--- src/rtl/traffic_pkg.sv ---
// Shared definitions for the traffic safety monitor.
//   - Light encoding constants (one-hot red/yellow/green plus dark).
//   - Fault code constants, ordered by priority (lowest code wins).
//   - FSM state type and light classification helpers.
package traffic_pkg;

    localparam logic [2:0] LIGHT_RED    = 3'b100;
    localparam logic [2:0] LIGHT_YELLOW = 3'b010;
    localparam logic [2:0] LIGHT_GREEN  = 3'b001;
    localparam logic [2:0] LIGHT_OFF    = 3'b000;

    localparam logic [2:0] FAULT_NONE           = 3'd0;
    localparam logic [2:0] FAULT_CONFLICT       = 3'd1;
    localparam logic [2:0] FAULT_ENCODING       = 3'd2;
    localparam logic [2:0] FAULT_SKIPPED_YELLOW = 3'd3;
    localparam logic [2:0] FAULT_SHORT_YELLOW   = 3'd4;
    localparam logic [2:0] FAULT_SEQUENCE       = 3'd5;

    typedef enum logic {StNormal, StFault} state_e;

    // True only for the three legal one-hot colours.
    function automatic logic is_one_hot(input logic [2:0] light);
        return (light == LIGHT_RED) || (light == LIGHT_YELLOW) || (light == LIGHT_GREEN);
    endfunction

    // Approach is letting traffic move (green or yellow).
    function automatic logic is_go(input logic [2:0] light);
        return (light == LIGHT_GREEN) || (light == LIGHT_YELLOW);
    endfunction

endpackage

--- src/rtl/traffic_safety_monitor_if.sv ---
// Bundle between the light controller and the safety monitor.
//   master : controller side, drives the four light vectors, observes lamps/fault.
//   slave  : monitor side, consumes light vectors, drives lamps, fault, fault_code.
interface traffic_safety_monitor_if;
    logic [2:0] north_light;
    logic [2:0] south_light;
    logic [2:0] east_light;
    logic [2:0] west_light;
    logic [2:0] north_lamp;
    logic [2:0] south_lamp;
    logic [2:0] east_lamp;
    logic [2:0] west_lamp;
    logic       fault;
    logic [2:0] fault_code;

    modport master (
        output north_light, south_light, east_light, west_light,
        input  north_lamp, south_lamp, east_lamp, west_lamp, fault, fault_code
    );

    modport slave (
        input  north_light, south_light, east_light, west_light,
        output north_lamp, south_lamp, east_lamp, west_lamp, fault, fault_code
    );
endinterface

--- src/rtl/traffic_yellow_timer.sv ---
// Per-approach colour-sequence checker (built only with TRAFFIC_MONITOR_YELLOW_CHECK_EN).
// Ports:
//   clock, reset : clock and synchronous active-high reset
//   enable       : advance history (held while the monitor is faulted)
//   light        : current controller colour for this approach
//   skipped      : green -> red this cycle
//   short_yellow : yellow -> red after fewer than MIN_YELLOW yellow cycles
//   sequence_err : red -> yellow or yellow -> green this cycle
module traffic_yellow_timer
    import traffic_pkg::*;
#(
    parameter int unsigned MIN_YELLOW = 3
) (
    input  logic       clock,
    input  logic       reset,
    input  logic       enable,
    input  logic [2:0] light,
    output logic       skipped,
    output logic       short_yellow,
    output logic       sequence_err
);
    localparam int unsigned CW = $clog2(MIN_YELLOW + 1);

    logic [2:0]    prev_q;
    logic [CW-1:0] ycnt_q;
    logic [CW-1:0] ycnt_d;

    // Counter holds the number of consecutive yellow cycles seen so far,
    // so at the yellow->red cycle it equals the full yellow duration.
    always_comb begin
        ycnt_d = '0;
        if (light == LIGHT_YELLOW) begin
            if (prev_q != LIGHT_YELLOW) begin
                ycnt_d = CW'(1);
            end else if (ycnt_q < CW'(MIN_YELLOW)) begin
                ycnt_d = ycnt_q + CW'(1);
            end else begin
                ycnt_d = ycnt_q;
            end
        end
    end

    always_ff @(posedge clock) begin
        if (reset) begin
            prev_q <= LIGHT_RED;
            ycnt_q <= '0;
        end else if (enable) begin
            prev_q <= light;
            ycnt_q <= ycnt_d;
        end
    end

    assign skipped      = (prev_q == LIGHT_GREEN) && (light == LIGHT_RED);
    assign short_yellow = (prev_q == LIGHT_YELLOW) && (light == LIGHT_RED)
                          && (ycnt_q < CW'(MIN_YELLOW));
    assign sequence_err = ((prev_q == LIGHT_RED) && (light == LIGHT_YELLOW))
                          || ((prev_q == LIGHT_YELLOW) && (light == LIGHT_GREEN));
endmodule

--- src/rtl/traffic_safety_monitor.sv ---
// Last sequential stage before the lamp drivers. Re-drives controller lights through
// one register; on any unsafe/malformed pattern latches a fault code and flashes all
// lamps red until reset.
// Ports:
//   clock, reset : clock and synchronous active-high reset
//   bus          : traffic_safety_monitor_if.slave (lights in; lamps, fault, fault_code out)
// Configuration macro: TRAFFIC_MONITOR_YELLOW_CHECK_EN enables the skipped-yellow,
// short-yellow and sequence checks (codes 3-5); otherwise only conflict and encoding.
module traffic_safety_monitor
    import traffic_pkg::*;
#(
    parameter int unsigned MIN_YELLOW = 3,
    parameter int unsigned FLASH_HALF = 8
) (
    input logic                   clock,
    input logic                   reset,
    traffic_safety_monitor_if.slave bus
);
    localparam int unsigned FW = (FLASH_HALF > 1) ? $clog2(FLASH_HALF) : 1;

    if (MIN_YELLOW < 1 || FLASH_HALF < 1) begin : g_param_check
        $error("MIN_YELLOW and FLASH_HALF must be at least 1");
    end

    logic [2:0] light [4];
    logic [2:0] lamp_q [4];
    state_e     state_q;
    logic       fault_q;
    logic [2:0] code_q;
    logic [FW-1:0] flash_cnt_q;
    logic       flash_on_q;
    logic [2:0] viol_code;

    // Index order: north, south (axis A), east, west (axis B).
    assign light[0] = bus.north_light;
    assign light[1] = bus.south_light;
    assign light[2] = bus.east_light;
    assign light[3] = bus.west_light;

    logic [3:0] skipped;
    logic [3:0] short_yellow;
    logic [3:0] sequence_err;

`ifdef TRAFFIC_MONITOR_YELLOW_CHECK_EN
    for (genvar i = 0; i < 4; i++) begin : g_timer
        traffic_yellow_timer #(
            .MIN_YELLOW (MIN_YELLOW)
        ) u_timer (
            .clock        (clock),
            .reset        (reset),
            .enable       (state_q == StNormal),
            .light        (light[i]),
            .skipped      (skipped[i]),
            .short_yellow (short_yellow[i]),
            .sequence_err (sequence_err[i])
        );
    end
`else
    assign skipped      = '0;
    assign short_yellow = '0;
    assign sequence_err = '0;
`endif

    // Priority encode: lowest code wins when several checks fire together.
    always_comb begin
        viol_code = FAULT_NONE;
        if ((is_go(light[0]) || is_go(light[1])) && (is_go(light[2]) || is_go(light[3]))) begin
            viol_code = FAULT_CONFLICT;
        end else if (!(is_one_hot(light[0]) && is_one_hot(light[1])
                       && is_one_hot(light[2]) && is_one_hot(light[3]))) begin
            viol_code = FAULT_ENCODING;
        end else if (|skipped) begin
            viol_code = FAULT_SKIPPED_YELLOW;
        end else if (|short_yellow) begin
            viol_code = FAULT_SHORT_YELLOW;
        end else if (|sequence_err) begin
            viol_code = FAULT_SEQUENCE;
        end
    end

    always_ff @(posedge clock) begin
        if (reset) begin
            state_q     <= StNormal;
            fault_q     <= 1'b0;
            code_q      <= FAULT_NONE;
            flash_cnt_q <= '0;
            flash_on_q  <= 1'b1;
            for (int i = 0; i < 4; i++) lamp_q[i] <= LIGHT_RED;
        end else begin
            unique case (state_q)
                StNormal: begin
                    if (viol_code != FAULT_NONE) begin
                        // Violating pattern is never driven: lamps go straight to red.
                        state_q     <= StFault;
                        fault_q     <= 1'b1;
                        code_q      <= viol_code;
                        flash_cnt_q <= '0;
                        flash_on_q  <= 1'b1;
                        for (int i = 0; i < 4; i++) lamp_q[i] <= LIGHT_RED;
                    end else begin
                        for (int i = 0; i < 4; i++) lamp_q[i] <= light[i];
                    end
                end
                StFault: begin
                    if (flash_cnt_q == FW'(FLASH_HALF - 1)) begin
                        flash_cnt_q <= '0;
                        flash_on_q  <= !flash_on_q;
                        for (int i = 0; i < 4; i++) begin
                            lamp_q[i] <= flash_on_q ? LIGHT_OFF : LIGHT_RED;
                        end
                    end else begin
                        flash_cnt_q <= flash_cnt_q + FW'(1);
                    end
                end
                default: state_q <= StNormal;
            endcase
        end
    end

    assign bus.north_lamp = lamp_q[0];
    assign bus.south_lamp = lamp_q[1];
    assign bus.east_lamp  = lamp_q[2];
    assign bus.west_lamp  = lamp_q[3];
    assign bus.fault      = fault_q;
    assign bus.fault_code = code_q;
endmodule

--- src/flat_wrapper.sv ---
// flat-port wrapper written by rule: the top's interface ports become plain ports
module traffic_safety_monitor_flat import traffic_pkg::*;
#(
    parameter int unsigned MIN_YELLOW = 3,
    parameter int unsigned FLASH_HALF = 8
)
  (clock, reset, bus_north_light, bus_south_light, bus_east_light, bus_west_light, bus_north_lamp, bus_south_lamp, bus_east_lamp, bus_west_lamp, bus_fault, bus_fault_code);
  traffic_safety_monitor_if bus_i ();
  input logic clock;
  input logic reset;
  input wire logic [$bits(bus_i.north_light)-1:0] bus_north_light;
  input wire logic [$bits(bus_i.south_light)-1:0] bus_south_light;
  input wire logic [$bits(bus_i.east_light)-1:0] bus_east_light;
  input wire logic [$bits(bus_i.west_light)-1:0] bus_west_light;
  output wire logic [$bits(bus_i.north_lamp)-1:0] bus_north_lamp;
  output wire logic [$bits(bus_i.south_lamp)-1:0] bus_south_lamp;
  output wire logic [$bits(bus_i.east_lamp)-1:0] bus_east_lamp;
  output wire logic [$bits(bus_i.west_lamp)-1:0] bus_west_lamp;
  output wire logic [$bits(bus_i.fault)-1:0] bus_fault;
  output wire logic [$bits(bus_i.fault_code)-1:0] bus_fault_code;
  assign bus_i.north_light = bus_north_light;
  assign bus_i.south_light = bus_south_light;
  assign bus_i.east_light = bus_east_light;
  assign bus_i.west_light = bus_west_light;
  assign bus_north_lamp = bus_i.north_lamp;
  assign bus_south_lamp = bus_i.south_lamp;
  assign bus_east_lamp = bus_i.east_lamp;
  assign bus_west_lamp = bus_i.west_lamp;
  assign bus_fault = bus_i.fault;
  assign bus_fault_code = bus_i.fault_code;
  traffic_safety_monitor #(.MIN_YELLOW(MIN_YELLOW), .FLASH_HALF(FLASH_HALF)) u_core (.clock(clock), .reset(reset), .bus(bus_i));
endmodule
--- config.mk ---
export PLATFORM = ihp-sg13g2
export DESIGN_NAME = traffic_safety_monitor_flat
export DESIGN_NICKNAME = d
export VERILOG_FILES = /design/src/rtl/traffic_pkg.sv /design/src/rtl/traffic_safety_monitor_if.sv /design/src/rtl/traffic_yellow_timer.sv /design/src/rtl/traffic_safety_monitor.sv /design/src/flat_wrapper.sv
export SDC_FILE = /design/constraint.sdc
export NUM_CORES = 1
export LEC_CHECK = 0
export BUFFER_PORTS_ARGS = -buffer_cell sg13g2_buf_2
export CORE_MARGIN = 20
export CORE_UTILIZATION = 44
export CTS_CLUSTER_DIAMETER = 60
export DETAILED_ROUTE_END_ITERATION = 8
export PLACE_DENSITY = 0.68
export SYNTH_ARGS = -nofsm -noshare
export SYNTH_HDL_FRONTEND = slang
export SYNTH_SLANG_ARGS = --single-unit
--- constraint.sdc ---
create_clock -name clock -period 1.5 [get_ports clock]
set_input_delay 0.225 -clock clock [delete_from_list [all_inputs] [get_ports clock]]
set_output_delay 0.225 -clock clock [all_outputs]
set_load 0.02 [all_outputs]
; ---- After elaboration in Yosys (flattened, before gate mapping)
; Memory sizes are Yosys's and may differ from the RTL's.
; Cells that the tools add are included.
; Widths: inputs -> output; s select.
[word_totals]
output_inout_bits = 16
elab_cells = 93
regBits = 9
mem_count = 1
ram_bits = 12
inputBits = 14
[op_classes]
addsub = 1
n_bitwise = 13
n_mux = 36
n_reduce_logical = 22
eq_ne = 15
[mem_list]
columns = name, depth, width, read_ports, rd_clocked_by_memory_dff, wr, line
row1 = u_core.lamp_q, 4, 3, 4, 0, 4, traffic_safety_monitor.sv:26  ; logic [2:0] lamp_q [4];
[op_table]
columns = cell, count
row1 = $mux 3, 16
row2 = $mux 1, 17
row3 = $eq 3x3->1 const B, 5
row4 = $logic_or 1x1->1, 14
row5 = $eq 3x1->1 const B, 4
row6 = $eq 3x2->1 const B, 4
row7 = $or 1x1->1, 12
row8 = $pmux 3 s2, 1
row9 = $logic_and 1x1->1, 4
row10 = $reduce_and 2->1, 2
row11 = $add 3x1->3 const B, 1
row12 = $reduce_bool 3->1, 1
row13 = $mux 2, 1
row14 = $ne 2x1->1 const B, 1
row15 = $ne 2x2->1 const B, 1
row16 = $pmux 1 s2, 1
row17 = $logic_not 1->1, 1
row18 = $not 1->1, 1

; ---- Longest topological paths before layout
; Gate-level depths: netlist of the first run.
[logic_depth]
word_depth = 16
mapped_depth = 7
mapped_depth_nobuf = 5

; ---- Worst setup path after synthesis of the first run
; OpenSTA, ideal clock, no wires.
[synth_path]
path_kind = input-to-reg
from = input port bus_west_light[0]
to = memory u_core.lamp_q[0][0]
arrival_time_ps = 993
setup_time_ps = 127
stages = 7
n_path_buf = 2
slack_ps = 381
t_required_ps = 1373
cell_sequence = o21ai_1 nand4_1 or3_1 buf_4 or3_1 buf_4 o21ai_1
[synth_rtl]
columns = element, line
row1 = from (decl), flat_wrapper.sv:14  ; input wire logic [$bits(bus_i.west_light)-1:0] bus_west_light;
row2 = to (decl), traffic_safety_monitor.sv:26

; ---- Worst setup path after layout of the first run
[layout_path]
from = input port bus_north_light[1]
to = register u_core.fault_q, in the netlist u_core.bus.fault
[layout_between]
elab_chain_len = 10
word_cells_on_any_way = 15
cone_classes = 3 x eq/ne / 2 x mux / 10 x reduce/logical
[layout_rtl]
columns = element, line
row1 = from (decl), flat_wrapper.sv:11  ; input wire logic [$bits(bus_i.north_light)-1:0] bus_north_light;
row2 = $eq 3x3->1 / $eq 3x2->1 (equally long branches), "traffic_pkg.sv:23, traffic_pkg.sv:28"
row3 = $logic_or 1x1->1 (2 in a row), traffic_pkg.sv:23  ; return (light == LIGHT_RED) || (light == LIGHT_YELLOW) || (light == LIGHT_GREEN);
row4 = $logic_and 1x1->1, traffic_safety_monitor.sv:69  ; end else if (!(is_one_hot(light[0]) && is_one_hot(light[1])
row5 = $logic_and 1x1->1 (2 in a row), traffic_safety_monitor.sv:70  ; && is_one_hot(light[2]) && is_one_hot(light[3]))) begin
row6 = $mux 2, traffic_safety_monitor.sv:69
row7 = $mux 3 *, traffic_safety_monitor.sv:67  ; if ((is_go(light[0]) || is_go(light[1])) && (is_go(light[2]) || is_go(light[3]))) begin
row8 = $reduce_bool 3->1 *, traffic_safety_monitor.sv:92  ; if (viol_code != FAULT_NONE) begin
row9 = $reduce_and 2->1 (no source line) *, -
row10 = to (signal assigned), traffic_safety_monitor.sv:84  ; fault_q <= 1'b0;
row11 = to (signal assigned), traffic_safety_monitor.sv:95  ; fault_q <= 1'b1;
row12 = to (decl), traffic_safety_monitor.sv:28  ; logic fault_q;
; Every way passes the cells marked *; elsewhere a longest branch is shown, timed or not.
; A chain may end at the register's enable or synchronous reset.

==> summary.txt, run 1 <==
Global route
  – Total grt overflow: 0
  – Initial antenna violation count: 0
  – GR peak layer: Metal2
  – GRT Metal4 Usage: 0
  – Metal2 layer usage reported by global route: 0.122
  – Gr usage total: 0.0514
  – Vias in the first global route: 1094
  – Largest net degree at the start of global routing: 9
  – First-pass GRT wire length: 6.31 mm
  – GR Util Metal3: 0.0879

Worst setup path
  – CP max stage delay: 0.19 ns
  – Worst EP arrival: 1.20 ns
  – Critical path type: primary input to register
  – Slowest cell on crit path: o21ai_1
  – Buf/Inv on CP: 2
  – Worst EP required: 1.57 ns
  – Max FO, Critical Path: 8
  – Most used cell, CP: o21ai_1
  – Startpoint types: primary input
  – Critical path cell sequence: buf_2, o21ai_1, nand4_1, or3_1, buf_1, o21ai_1, a21oi_1
  – Cell family with most CP delay: compound AO/OA/AOI/OAI gates
  – Crit. End Element: register

Timing
  – Hold violation count in the final report: 0
  – Final hold slack: around 0.22 ns
  – Max-fanout violation count: 0
  – Setup WS post-layout: 0.364 ns
  – Final TNS setup: 0 ns
  – Final min period: 1.14 ns
  – Slew Limit Fails: 0
  – RSZ-0062 raised after global routing: no
  – Setup-failing EPs final: 0
  – FMAX: 880 MHz
  – Measured slew at the worst slew-check pin: 0.242 ns
  – Final Cycle Share: 0.757
  – Relative slew slack: 0.903
  – Setup Skew: roughly 0.011 ns

Route
  – DR WL/cell: 20.0 um
  – Drt first pass iters: 3
  – Final wirelength: between 3 and 4 mm
  – Iter 0 DRT Violations: 57
  – Via Count: 1001
  – Final ANT Viol Nets: 0
  – Vias/cell: 5.38
  – Drt drc: 0

Finish
  – Fin nets: 202
  – Most frequent cells in the layout: 33 x buf_2, 20 x inv_1, 20 x o21ai_1, 20 x dfrbpq_1, 20 x tiehi
  – Area Overhead vs Synth: 21.2%
  – Post-route core utilization: 0.560
  – Share of cells above drive strength 1: 0.177
  – Fill count: roughly 260
  – N_diodes: 0
  – Most common cell after layout, fill and taps aside: buf_2

Floorplan
  – Core Area: 4290 um^2
  – I/O Pins: 30
  – Tap Count: 0
  – Starting Density: 0.462
  – Die extent in x: 107 um
  – Total die area: 11500 um^2
  – Row cnt: 17
  – Die H: around 110 um

CTS
  – Clock Latency Late Sink: 0.19 ns
  – Root Driver: buf_2
  – Post-CTS resize count: 0
  – TritonCTS buffer count: 5
  – CTS tree: built
  – Clk buf depth: 2
  – Clock slew at reported path FFs: 0.06 ns
  – Htree depth: 2
  – Sink Count: 20
  – Setup bufs post-CTS: 0
  – Hold_buf cts: 0

Placed design
  – Placed wire-length estimate: 3.01 mm
  – # port buffers: 28
  – Post-placement setup slack: 0.197 ns
  – Gpl congestion: 0.552

Worst hold path
  – Min-delay worst type: primary input to register

Logic synthesis
  – Syn Std Cell Area: 1980 um^2
  – Count of different cell masters after synthesis: 22
  – Yosys Warn Count: 1
  – Ys flop type: dfrbpq_1
  – Post-synthesis area per instance: 14.8 um^2
  – Register bit total from synthesis: 20
  – Seq/Total Area, Yosys: 0.495
  – Syn Inst Count: 134

Pwr
  – Leakage: around 120 nW
  – Pwr dens: about 420 nW/um^2
  – Peak VDD IR: 2.16 mV

Job
  – Max-Cap Viols: 0

Outcome
  – Outcome: completed
[worst paths after layout]
| check | endpoint | depth (start not counted) | slack (ns) | start |
|---|---|---|---|---|
| max | u_core.bus.fault | 7 | 0.36 | bus_north_light[1] |
| min reg2reg | u_core.lamp_q[3][0] | 2 | 0.29 | u_core.lamp_q[3][0] |
| max reg2reg | u_core.lamp_q[1][0] | 6 | 0.37 | u_core.flash_cnt_q[0] |
| min | u_core.flash_cnt_q[2] | 2 | 0.22 | reset |
[cells by family (layout without fill, tap and decap cells)]
family          Yosys count  in the layout  share of synthesized area
simple gates             40             40                      0.181
flops                    20             20                      0.495
xor+xnor                  5              5                     0.0366
compound gates           41             41                      0.195
buf+inv                  26             59                     0.0852
other cells               2             21                    0.00733
[routing by layer]
metal | wire, um | up-vias
Metal3 | 1770 | 6
Metal2 | 1930 | 450
Metal1 | - | 545
Metal4 | 23 | 0
Metal5 | 0 | -
[sequential cells by signal, summed over array words and instances (netlist names)]
signal / count
u_core.bus.fault: 1
u_core.flash_cnt_q: 3
u_core.state_q: 1
u_core.lamp_q: 12
u_core.bus.fault_code: 2
u_core.flash_on_q: 1
[area by class of cell]
class	count	area, um^2	area share
inverters	20	109	0.0453
flip-flops and latches	20	980	0.408
tie cells	21	152	0.0634
repair buffers	34	298	0.124
clock buffers	5	45.4	0.0189
multi-input cells	86	818	0.341
[Yosys cell counts (2+ instances only)]
master | count | area, um^2
dfrbpq_1 | 20 | 980
inv_1 | 20 | 109
o21ai_1 | 20 | 181
nand2_1 | 15 | 109
a21oi_1 | 13 | 118
a22oi_1 | 8 | 86.8
nor2_1 | 8 | 58.1
or3_1 | 8 | 102
xor2_1 | 4 | 58.1
buf_1 | 3 | 21.8
buf_4 | 2 | 29.0
nand4_1 | 2 | 21.8
nor3_1 | 2 | 18.1
[power breakdown]
| part | internal, mW | switching (mW) |
|---|---|---|
| Clock | 0.0665 | 0.112 |
| Sequential | 0.716 | 0.00616 |
| Combinational | 0.0364 | 0.0646 |
[through the flow]
| step | power (mW) | cells | instance area [um^2] |
|---|---|---|---|
| after floorplan | 0.792 | 153 | 2120 |
| after detailed placement | 0.833 | 181 | 2360 |
| after CTS | 1.01 | 186 | 2400 |
| after global routing | 1.04 | 186 | 2400 |
| final | 1.00 | 186 | 2400 |
| after global placement | 0.831 | 181 | 2360 |
(Power assumes the default switching activity.)
==> run 2, diff against run 1 <==
- PLACE_DENSITY: 0.68 -> 0.71
- clock period: 1.5 -> 1 ns (I/O delays scaled with it)
==> run 2 against run 1 <==
Net effect: setup slack got worse by 0.32 ns; final cell count rose by 16%; critical path type unchanged; die area did not move; via count rose by 9.5%; core utilization rose by 6.3 points; routed wire length rose by 11%; sequential share of layout area fell by 4.2 points; hold slack got worse by 0.054 ns; clock skew fell by 0.0045 ns; critical path depth fell by 1.
==> summary.txt, run 2 (synthesized netlist as in run 1, its figures left out) <==
Timing
  – Final Cycle Share: 0.958
  – FMAX: 1040 MHz
  – RSZ-0062 raised after global routing: yes
  – Max-fanout violation count: 0
  – Setup WS post-layout: 0.0422 ns
  – Slew Limit Fails: 0
  – Setup Skew: between 0.006 and 0.007 ns
  – Measured slew at the worst slew-check pin: 0.181 ns
  – Final min period: 0.958 ns
  – Hold violation count in the final report: 0
  – Relative slew slack: 0.928
  – Setup-failing EPs final: 0

Pwr
  – Reg power frac: 0.707
  – Sw power: roughly 0.28 mW
  – Peak VDD IR: 6.91 mV
  – Total Power: 1.53 mW
  – Clock share of power: 0.168
  – Logic gate share of total power: 0.125
  – Leakage: 112 nW
  – Switching share of power: 0.180
  – Power Internal: 1.26 mW
  – Pwr dens: 574 nW/um^2

Global route
  – Total grt overflow: 0
  – First-pass GRT wire length: 6.91 mm
  – Largest net degree at the start of global routing: 9
  – Gr usage total: 0.0565
  – Initial antenna violation count: 0
  – Vias in the first global route: 1150

Worst setup path
  – CP max stage delay: 0.25 ns
  – Slowest cell on crit path: or3_2
  – Max FO, Critical Path: 8
  – Worst r2r src: u_core.flash_cnt_q[0]
  – Critical path cell sequence: buf_2, a22oi_1, nand4_1, or3_1, or3_2, o21ai_1
  – Crit. End Element: register
  – Critical path type: primary input to register
  – Worst EP arrival: a little over 1 ns
  – Startpoint types: primary input
  – Worst EP required: 1.06 ns
  – Crit. Startpoint: bus_west_light[2]

Floorplan
  – Die H: 107 um
  – Die extent in x: between 100 and 150 um
  – Tap Count: 0
  – Total die area: 11500 um^2
  – Core Area: 4290 um^2
  – Row cnt: 17
  – I/O Pins: 30
  – Starting Density: 0.462

CTS
  – TritonCTS buffer count: 5
  – Htree depth: 2
  – Root Driver: buf_2
  – Clock slew at reported path FFs: 0.05 ns
  – Post-CTS resize count: 0
  – Clk buf depth: 2
  – Setup bufs post-CTS: 0
  – Sink Count: 20
  – Clock Latency Late Sink: about 0.19 ns
  – Hold_buf cts: 0
  – CTS tree: built

Placed design
  – Placed wire-length estimate: between 3 and 4 mm
  – # port buffers: 28
  – Placed cells: 210
  – Gpl congestion: 0.510
  – Post-placement setup slack: -0.175 ns

Finish
  – N_diodes: 0
  – Largest register by flop count: u_core.lamp_q
  – Area Overhead vs Synth: 35.0%
  – Fill count: 243
  – Most common cell after layout, fill and taps aside: buf_2
  – Post-route core utilization: 0.624
  – Area of the multi-input gates: 827 um^2
  – Largest register FFs: 12
  – Share of cells above drive strength 1: 0.200
  – FF/Latch Area: about 1000 um^2
  – Fin nets: 231
  – Post-Layout Cell Count: between 200 and 250
  – Most frequent cells in the layout: 36 x buf_2, 28 x buf_1

Job
  – Max-Cap Viols: 0

Route
  – Vias/cell: 5.10
  – DR WL/cell: roughly 19 um
  – Final ANT Viol Nets: 0
  – Via Count: 1096
  – Iter 0 DRT Violations: 39
  – Drt first pass iters: 4
  – Drt drc: 0
  – Final wirelength: approximately 4.2 mm

Worst hold path
  – Hold Crit Start: bus_west_light[1]
  – Min-delay worst type: primary input to register

Outcome
  – Outcome: completed
-- run 2: final timing paths --
kind / end / slack, ns / cells past startpoint
max: u_core.lamp_q[3][1] / 0.04 / 6
min reg2reg: u_core.lamp_q[0][0] / 0.29 / 2
max reg2reg: u_core.lamp_q[1][1] / 0.11 / 6
min: u_core.lamp_q[3][1] / 0.16 / 3
-- run 2: routing by layer --
metal   GRT usage  vias up  routed length [um]
Metal5          0        -                   0
Metal2      0.158      473                2420
Metal1          -      603                   -
Metal4          0        0                  88
Metal3     0.0787       20                1640
-- run 2: stage by stage --
| stage | instance area (um^2) | hold slack, ns | TNS (ns) |
|---|---|---|---|
| after floorplan | 2120 | 0.260 | -0.244 |
| after global placement | 2580 | 0.272 | -1.55 |
| after detailed placement | 2580 | 0.276 | -2.25 |
| after CTS | 2630 | 0.164 | 0 |
| after global routing | 2670 | 0.159 | -0.00336 |
| final | 2670 | 0.161 | 0 |
-- run 2: critical path, delay by kind of cell --
kind            cells  cell delay (ns)
buf+inv             1             0.07
simple gates        3             0.58
compound gates      2             0.21
-- run 2: layout make-up --
| cell class | instances | area share |
|---|---|---|
| flip-flops and latches | 20 | 0.366 |
| multi-input cells | 86 | 0.309 |
| repair buffers | 63 | 0.210 |
| tie cells | 21 | 0.0570 |
| inverters | 20 | 0.0407 |
| clock buffers | 5 | 0.0170 |
-- run 2: power by group through the flow --
stage          logic [mW]  clock network, mW  registers [mW]
6_report            0.192              0.258            1.08
2_1_floorplan      0.0815                  0            1.11
4_1_cts             0.179              0.270            1.08
3_5_place_dp        0.177                  0            1.10
5_1_grt             0.217              0.293            1.08
3_3_place_gp        0.174                  0            1.10
==> run 3, diff against run 2 <==
- PLACE_DENSITY: 0.71 -> 0.68
- clock period: 1 -> 1.2 ns (I/O delays scaled with it)
==> run 3 against run 2 <==
Net effect: critical path depth stayed put; clock skew is 0.0013 ns higher; non-clock buffer count is 22 lower; sequential share of layout area is 3.2 points higher; critical endpoint is now u_core.lamp_q[0][0]; power is 19% lower; clock power is 18% lower.
==> summary.txt, run 3 (synthesized netlist as in run 1, its figures left out) <==
Route
  – DR WL/cell: approximately 19 um
  – Drt drc: 0
  – Via Count: roughly 1000
  – Drt first pass iters: 4
  – Wire length on Metal4: 72 um
  – Vias/cell: roughly 5.3
  – Final wirelength: 3.66 mm
  – Metal3 WL: 1.74 mm
  – Metal2 WL: between 1.5 and 2 mm
  – Iter 0 DRT Violations: 61
  – Final ANT Viol Nets: 0

Timing
  – Max-fanout violation count: 0
  – Measured slew at the worst slew-check pin: 0.201 ns
  – FMAX: slightly below 1000 MHz
  – Setup Skew: between 0.007 and 0.008 ns
  – Final TNS setup: 0 ns
  – Relative slew slack: 0.920
  – Setup WS post-layout: ~0.17 ns
  – Final Cycle Share: 0.855
  – Setup-failing EPs final: 0
  – Hold violation count in the final report: 0
  – Slew Limit Fails: 0
  – RSZ-0062 raised after global routing: no
  – Final min period: 1.03 ns

Pwr
  – Leakage: 123 nW
  – Pwr dens: 506 nW/um^2
  – Peak VDD IR: 3.33 mV
  – Total Power: between 1 and 1.5 mW

Worst setup path
  – Worst EP arrival: 1.08 ns
  – Worst EP required: 1.25 ns
  – Max FO, Critical Path: 8
  – Startpoint types: primary input
  – Crit. End Element: register
  – Critical path type: primary input to register

Finish
  – Area of the multi-input gates: 818 um^2
  – Share of cells above drive strength 1: 0.181
  – Fin nets: around 210
  – FF/Latch Area: 980 um^2
  – Largest register FFs: 12
  – Most frequent cells in the layout: 34 x buf_2, 20 x inv_1, 20 x o21ai_1, 20 x dfrbpq_1, 20 x tiehi
  – N_diodes: 0
  – Largest register by flop count: u_core.lamp_q
  – Most common cell after layout, fill and taps aside: buf_2
  – Fill count: 255
  – Area Overhead vs Synth: 24.3%

CTS
  – CTS tree: built
  – Htree depth: 2
  – Post-CTS resize count: 0
  – Sink Count: 20
  – Root Driver: buf_2
  – Clk buf depth: 2
  – Setup bufs post-CTS: 0
  – Clock Latency Late Sink: 0.19 ns
  – TritonCTS buffer count: 5
  – Clock slew at reported path FFs: roughly 0.06 ns
  – Hold_buf cts: 0

Placed design
  – # port buffers: 28
  – Gpl congestion: roughly 0.55
  – Placed wire-length estimate: 3.08 mm
  – Post-placement setup slack: -0.0308 ns

Global route
  – Gr usage total: 0.0511
  – First-pass GRT wire length: 6.14 mm
  – Total grt overflow: 0
  – Initial antenna violation count: 0
  – Vias in the first global route: 1088
  – Largest net degree at the start of global routing: 9

Floorplan
  – Row cnt: 17
  – I/O Pins: 30
  – Core Area: 4290 um^2
  – Total die area: 11500 um^2
  – Die extent in x: around 110 um
  – Tap Count: 0
  – Starting Density: 0.462
  – Die H: approximately 110 um

Worst hold path
  – Min-delay worst type: primary input to register

Outcome
  – Outcome: completed

Job
  – Max-Cap Viols: 0
==> run 3: through the flow <==
stage / cells / hold slack (ns) / cell area, um^2 / utilization
6_report: 193 / 0.190 / 2460 / 0.574
5_1_grt: 193 / 0.170 / 2460 / 0.574
4_1_cts: 193 / 0.176 / 2460 / 0.574
3_5_place_dp: 188 / 0.277 / 2420 / 0.564
3_3_place_gp: 188 / 0.273 / 2420 / 0.564
2_1_floorplan: 153 / 0.282 / 2120 / -
==> run 3: layer usage <==
| layer | track usage | vias up | part of all wire |
|---|---|---|---|
| Metal1 | - | 563 | - |
| Metal2 | 0.120 | 432 | 0.51 |
| Metal5 | 0 | - | 0 |
| Metal3 | 0.0882 | 19 | 0.47 |
| Metal4 | 0 | 0 | 0.020 |
==> run 3: layout make-up <==
cell class	count	share of cell area
Sequential cell	20	0.398
Multi-Input combinational cell	86	0.332
Timing Repair Buffer	41	0.145
Tie cell	21	0.0619
Inverter	20	0.0442
Clock buffer	5	0.0184
==> run 3: worst max-delay path, cell delays in order <==
cell,delay (ns)
buf_2,0.08
o21ai_1,0.09
nand4_1,0.15
or3_1,0.20
or3_1,0.26
o21ai_1,0.11
==> run 3: worst paths after layout <==
path	cells past startpoint	startpoint	end	slack, ns
worst max-delay path	6	bus_west_light[0]	u_core.lamp_q[0][0]	0.17
worst min-delay path	3	bus_north_light[1]	u_core.lamp_q[0][1]	0.19
worst max register to register	6	u_core.flash_cnt_q[0]	u_core.lamp_q[0][0]	0.22
worst min register to register	2	u_core.lamp_q[1][0]	u_core.lamp_q[1][0]	0.29
==> run 3: report_power, final <==
group | internal (mW) | switching, mW | total, mW
clock network | 0.0827 | 0.128 | 0.211
logic | 0.0498 | 0.0815 | 0.131
registers | 0.896 | 0.00649 | 0.902
